--- config.mk ---
export PLATFORM = asap7
export DESIGN_NAME = pipe_stage_skid
export DESIGN_NICKNAME = d
export VERILOG_FILES = /design/src/rtl/pipe_stage_skid.sv
export SDC_FILE = /design/constraint.sdc
export NUM_CORES = 1
export LEC_CHECK = 0
export BUFFER_PORTS_ARGS = -buffer_cell BUFx2_ASAP7_75t_R
export CAP_MARGIN = 10
export CELL_PAD_IN_SITES_DETAIL_PLACEMENT = 1
export CELL_PAD_IN_SITES_GLOBAL_PLACEMENT = 1
export CORE_UTILIZATION = 25
export CORNER = BC
export DETAILED_ROUTE_END_ITERATION = 10
export GPL_ROUTABILITY_DRIVEN = 0
export PLACE_DENSITY = 0.65
export SLEW_MARGIN = 25
export SYNTH_ARGS = -nofsm -noshare
export SYNTH_HDL_FRONTEND = slang
export SYNTH_SLANG_ARGS = --single-unit
--- constraint.sdc ---
# times in ps, capacitances in fF
create_clock -name clock -period 175 [get_ports clock]
set_input_delay 17.5 -clock clock [delete_from_list [all_inputs] [get_ports clock]]
set_output_delay 17.5 -clock clock [all_outputs]
set_load 0.5 [all_outputs]
--- src/rtl/pipe_stage_skid.sv ---
// Pipeline stage with a main register and a one-entry skid register.
// in_ready is registered so upstream never sees a combinational path from
// out_ready; the skid slot absorbs the one entry that may arrive in the
// cycle where the downstream stalls.
//
// Handshake: a transfer happens on a rising edge where valid and ready are
// both 1. A producer holding valid=1 keeps its payload stable until ready is
// seen; out_ctrl/out_data stay stable while out_valid=1 and out_ready=0.
module pipe_stage_skid #(
  parameter int CTRL_W = 10,
  parameter int DATA_W = 133,
  parameter int CNT_W  = 16
) (
  input  logic              clock,
  input  logic              resetn,
  input  logic              flush,
  input  logic              in_valid,
  output logic              in_ready,
  input  logic [CTRL_W-1:0] in_ctrl,
  input  logic [DATA_W-1:0] in_data,
  output logic              out_valid,
  input  logic              out_ready,
  output logic [CTRL_W-1:0] out_ctrl,
  output logic [DATA_W-1:0] out_data,
  output logic [1:0]        occupancy,
  output logic [CNT_W-1:0]  stall_cnt
);

  // The state encoding equals the number of held entries, so occupancy is
  // also the externally visible view of the FSM state.
  typedef enum logic [1:0] {
    EMPTY = 2'd0,
    ONE   = 2'd1,
    TWO   = 2'd2
  } state_t;

  state_t             state;
  logic               m_valid;
  logic [CTRL_W-1:0]  m_ctrl;
  logic [DATA_W-1:0]  m_data;
  logic               s_valid;
  logic [CTRL_W-1:0]  s_ctrl;
  logic [DATA_W-1:0]  s_data;
  logic               in_ready_q;

  logic accept;
  logic pop;

  assign accept    = in_valid & in_ready_q;
  assign pop       = m_valid & out_ready;

  assign in_ready  = in_ready_q;
  assign out_valid = m_valid;
  assign out_data  = m_data;
  assign out_ctrl  = m_valid ? m_ctrl : '0;
  assign occupancy = state;

  // FSM and entry registers; reset beats flush, flush beats handshakes.
  always_ff @(posedge clock) begin
    if (!resetn) begin
      state      <= EMPTY;
      m_valid    <= 1'b0;
      m_ctrl     <= '0;
      m_data     <= '0;
      s_valid    <= 1'b0;
      s_ctrl     <= '0;
      s_data     <= '0;
      in_ready_q <= 1'b1;
    end else if (flush) begin
      // Data fields are left as they are; only valid and ctrl are cleared.
      state      <= EMPTY;
      m_valid    <= 1'b0;
      m_ctrl     <= '0;
      s_valid    <= 1'b0;
      s_ctrl     <= '0;
      in_ready_q <= 1'b1;
    end else begin
      case (state)
        EMPTY: begin
          if (accept) begin
            m_valid <= 1'b1;
            m_ctrl  <= in_ctrl;
            m_data  <= in_data;
            state   <= ONE;
          end
        end
        ONE: begin
          if (accept && pop) begin
            m_ctrl <= in_ctrl;
            m_data <= in_data;
          end else if (accept) begin
            // Downstream stalled: park the new entry in the skid slot.
            s_valid    <= 1'b1;
            s_ctrl     <= in_ctrl;
            s_data     <= in_data;
            in_ready_q <= 1'b0;
            state      <= TWO;
          end else if (pop) begin
            m_valid <= 1'b0;
            m_ctrl  <= '0;
            state   <= EMPTY;
          end
        end
        TWO: begin
          if (pop) begin
            m_valid    <= s_valid;
            m_ctrl     <= s_ctrl;
            m_data     <= s_data;
            s_valid    <= 1'b0;
            s_ctrl     <= '0;
            in_ready_q <= 1'b1;
            state      <= ONE;
          end
        end
        default: begin
          state      <= EMPTY;
          m_valid    <= 1'b0;
          m_ctrl     <= '0;
          s_valid    <= 1'b0;
          s_ctrl     <= '0;
          in_ready_q <= 1'b1;
        end
      endcase
    end
  end

  // Saturating count of edges where an entry is presented but not taken.
  always_ff @(posedge clock) begin
    if (!resetn) begin
      stall_cnt <= '0;
    end else if (m_valid && !out_ready && (stall_cnt != '1)) begin
      stall_cnt <= stall_cnt + CNT_W'(1);
    end
  end

endmodule

**Word-level counts from Yosys, hierarchy flattened**

Cells that the tools add are included.

- Register bits after elaboration: 307
- Input port bits: 148
- Word-level logic and storage cells: 73
- Output and inout port bits: 163

- Bitwise operators: 6
- Add/sub/neg operators: 1
- Muxes and demuxes: 31
- Reduce and logical (&&, ||, !) cells: 13
- Eq/ne operators: 13

Operators with widths:

| operator | count |
|---|---|
| $mux 133 | 3 |
| $pmux 133 s3 | 1 |
| $mux 10 | 7 |
| $pmux 10 s3 | 2 |
| $add 16x1->16 const B | 1 |
| $ne 16x16->1 const B | 1 |
| $reduce_and 4->1 | 4 |
| $ne 2x2->1 const B | 7 |
| $mux 2 | 5 |
| $reduce_and 5->1 | 2 |
| $mux 1 | 9 |
| $ne 3x3->1 const B | 3 |
| $pmux 1 s3 | 3 |
| $pmux 2 s3 | 1 |
| $not 1->1 | 4 |
| $logic_and 1x1->1 | 3 |
| $reduce_bool 3->1 | 1 |
| $and 1x1->1 | 2 |
| $eq 2x1->1 const B | 1 |
| $eq 2x2->1 const B | 1 |
| $logic_not 2->1 | 1 |
| $reduce_or 2->1 | 1 |
| $logic_not 1->1 | 1 |

**Logic depth before layout (Yosys ltp)**

- Depth after elaboration: 5
- Depth in mapped cells: 8
- Gate-level depth less buffers: 5

**Worst setup path before layout**

OpenSTA, ideal clock, no wires.

- Path type: register to register
- From: reg state[1] (netlist: occupancy[1])
- To: reg m_data[10] (netlist: out_data[10])
- Buffers on the path: 3
- Setup time: 15.1 ps
- Arrival time: 185.8 ps
- Path slack: -25.9 ps
- Period minus slack after synthesis: 200.9 ps
- Stages on the path, launching flop included: 9
- Required time: 159.9 ps
- Cells stage by stage: DFFHQNx1 INVx3 AND2x2 BUFx6f AOI22x1 BUFx6f BUFx6f OA211x2 AO21x1

- Cells in the longest elaborated chain, start to end: 3
- Elaborated cells between the ends (all ways): 9
- Those cells by class: eq/ne: 5; mux: 1; reduce/logical: 3

Ends and longest elaborated chain:

| what | line | source |
|---|---|---|
| from (decl) | 37 | `state_t state;` |
| from (signal assigned) | 61 | `state <= EMPTY;` |
| from (signal assigned) | 71 | `state <= EMPTY;` |
| from (signal assigned) | 84 | `state <= ONE;` |
| $eq 2x1->1 (tied with other cells) | 78 | `case (state)` |
| $ne 2x2->1 (no source line) / $reduce_bool 3->1 (equally long branches) | - |  |
| $reduce_and 5->1 (no source line) | - |  |
| to (signal assigned) | 83 | `m_data <= in_data;` |
| to (signal assigned) | 90 | `m_data <= in_data;` |
| to (signal assigned) | 108 | `m_data <= s_data;` |
| to (decl) | 40 | `logic [DATA_W-1:0] m_data;` |

Several ways; a longest one is shown, not always the timed one.
A chain may end at the register's enable or synchronous reset.

**Worst setup path after layout**

- From: reg state[0] (netlist: occupancy[0])
- To: reg m_data[29] (netlist: out_data[29])

The elaborated chain is that of the path after synthesis.

==> summary.txt <==
Yosys
  – Post-synthesis cell count: 1596
  – Ys flop type: DFFHQNx1
  – Synth unique cells: 28
  – Yosys synthesis warning count: 1
  – Sequential area share after synthesis: 0.4308
  – Async S/R FF share, synth: 0
  – Mapped cell area: 207.8 um2
  – Synth Net Count: 1744
  – Mean area per synthesized cell: 0.1302 um2
  – Register bit count reported by yosys: 307

Final layout
  – Util after Layout: 0.3785
  – Commonest non-fill, non-tap cell in the layout: BUFx2
  – Area growth, synth to finish: 50.05%
  – Number of diodes: 0
  – Share of layout cells above drive strength 1: 0.6532
  – Most frequent cells in the layout: BUFx2 (783), OA211x2 (413), DFFHQNx1 (305), NAND2x1 (179), INVx1 (163)
  – Non-filler instance count after layout: 2746
  – Fillers: 4799
  – Final Net Count: 2616

STA
  – Fmax: 4612 MHz
  – Worst slew margin: 0.6256
  – Count of final setup violators: 301
  – Clk_skew: 9.049 ps
  – Final min period: 216.8 ps
  – Max Slew Vio Count: 0
  – Unrepaired setup endpoints after global routing: yes
  – Final period util: 1.239
  – Final Hold Fails: 0
  – Final worst slack: -41.82 ps
  – Setup TNS: -8582 ps
  – Least-Margin Pin Slew: 119.8 ps

Run
  – Total of max-cap violations: 0

Detailed routing
  – Initial DRC count: 484
  – Drt via density: 6.991
  – Drt wl/cell: 2.532 um
  – Routed wire length: 6953 um
  – ANT nets after route: 0
  – Post-route DRC: 0
  – DR vias: 19198
  – Pre-Repair DR Iteration Count: 6

Floorplan
  – Starting density of the core: 0.2523
  – FP Rows: 106
  – Core ar.: 823.7 um2
  – Ports: 311
  – Die X-Extent: 30.83 um
  – Die height: 30.83 um
  – Die area: 950.5 um2

GRT
  – First-pass GRT wire length: 9972 um
  – Vias in the first global route: 18023
  – Remaining Overflow, GRT: 0
  – Total GRT Usage: 0.08008
  – Pin count of the biggest net entering global routing: 58

Critical path
  – Crit path cell chain: BUFx6f -> AND2x6 -> BUFx6f -> BUFx3 -> NAND2x1 -> OA211x2 -> AO21x1
  – Top cell by count, worst path: BUFx6f
  – Critical path data arrival time: 277 ps
  – Crit Path Category: reg2reg
  – Reg2reg start: occupancy[0]
  – Startpoint types: flip-flop
  – Setup crit start: occupancy[0]
  – Critical Path RT: 235 ps
  – Slowest cell on crit path: DFFHQNx2
  – Critical Path Fanout Max: 18
  – CP Capture Type: flip-flop
  – Max incr delay on CP: 47 ps

Status
  – Violated checks: setup timing
  – Status: finished, violations left

Clock tree
  – Clock Path Buffers: 3
  – H-tree depth: 1
  – CTS clock-pin slew for the worst setup and hold paths: 21 ps
  – Clk Latency, worst-skew pair: 72 ps
  – CTS root buf: BUFx8
  – TritonCTS buffer count: 19
  – CTS tree: built
  – CTS sink cnt: 307

Placement
  – Post-Place Cells: 2142
  – I/O Buffers: 310
  – DP Worst Slack: -30.26 ps
  – Post-DP HPWL: 4214 um

Worst hold path
  – Min-delay src: in_data[131]
  – Worst hold path class: in2reg

Pwr
  – Pwr/cell area: 20300 mW/mm2
  – Pwr Total: 6329 uW
  – Worst VDD drop: 7.632 mV
  – P_leak: 0.2403 uW
kinds of logic (layout without fill, tap and decap cells):
kind of cell / after synthesis / after routing / synth area share
DFF: 307 / 307 / 0.4308
buffers and inverters: 329 / 1212 / 0.09914
and+or+nand+nor: 360 / 360 / 0.1528
xor gates and xnor gates: 5 / 5 / 0.003859
AOI/OAI and AO/OA: 595 / 596 / 0.3134
flip-flops by register name, indices dropped and copies added, names as in the netlist, 2 cells and up:
signal	cells
s_ctrl	10
m_ctrl	10
occupancy	2
stall_cnt	16
s_data	133
out_data	133
area by class of cell:
type,count,area [um2],area share
Tap cell,266,7.757,0.02488
Timing Repair Buffer,1010,93.97,0.3014
Multi-Input combinational cell,961,105.0,0.3368
Inverter,169,7.494,0.02404
Clock buffer,31,7.873,0.02525
Clock inverter,2,0.1458,0.0004676
Sequential cell,307,89.55,0.2872
Yosys cell counts, types with 12 or more instances:
library cell,number,area (um2)
BUFx6f,18,2.624
AND2x2,24,2.100
OA211x2,413,48.17
AO21x1,154,13.47
BUFx2,131,9.550
NAND2x1,287,25.11
NOR2x1,12,1.050
OR3x1,14,1.225
INVx1,165,7.217
DFFHQNx1,307,89.52
AO32x1,12,1.400
what timing repair did:
| item | 4_1_cts | 5_1_grt |
|---|---|---|
| hold buffers | 444 | 38 |
| gates cloned | 23 | 22 |
| pin swaps | 65 | 47 |
| gates resized for setup | 122 | 155 |
| setup endpoints to repair | 317 | 313 |
| hold endpoints to repair | 289 | 34 |
| setup buffers | 24 | 38 |
through the flow:
step / hold slack [ps] / area, um2
6_report: 3.773 / 311.8
5_1_grt: -0.1140 / 311.8
4_1_cts: -15.52 / 295.9
3_5_place_dp: 41.35 / 245.3
3_3_place_gp: 41.19 / 245.3
2_1_floorplan: 28.21 / 216.0
report_power, final:
| part | switching [uW] | internal [uW] |
|---|---|---|
| registers | 61.3 | 2790 |
| logic | 497 | 719 |
| clock network | 1000 | 1260 |
worst max-delay path, delay by kind of cell, from the launching register on:
family | cells | cell delay [ps]
buf+inv | 3 | 68
flops | 1 | 47
compound gates | 2 | 34
simple gates | 2 | 26
path summary, 6_finish.rpt:
check	end	slack (ps)	depth (start not counted)
worst max-delay path	out_data[29]	-42	7
worst min-delay path	s_data[131]	4	5
worst max register to register	out_data[29]	-42	7
worst min register to register	stall_cnt[15]	46	2
routing by layer:
| metal | GRT usage | up-vias | wire, um |
|---|---|---|---|
| M7 | 0 | - | 0 |
| M6 | 0 | 0 | 0 |
| M5 | 0.01916 | 0 | 256 |
| M4 | 0.01946 | 245 | 503 |
| M3 | 0.1744 | 996 | 3594 |
| M2 | 0.1736 | 10657 | 2599 |
| M1 | - | 7300 | - |
No activity file was read; power rests on OpenSTA's default activity.
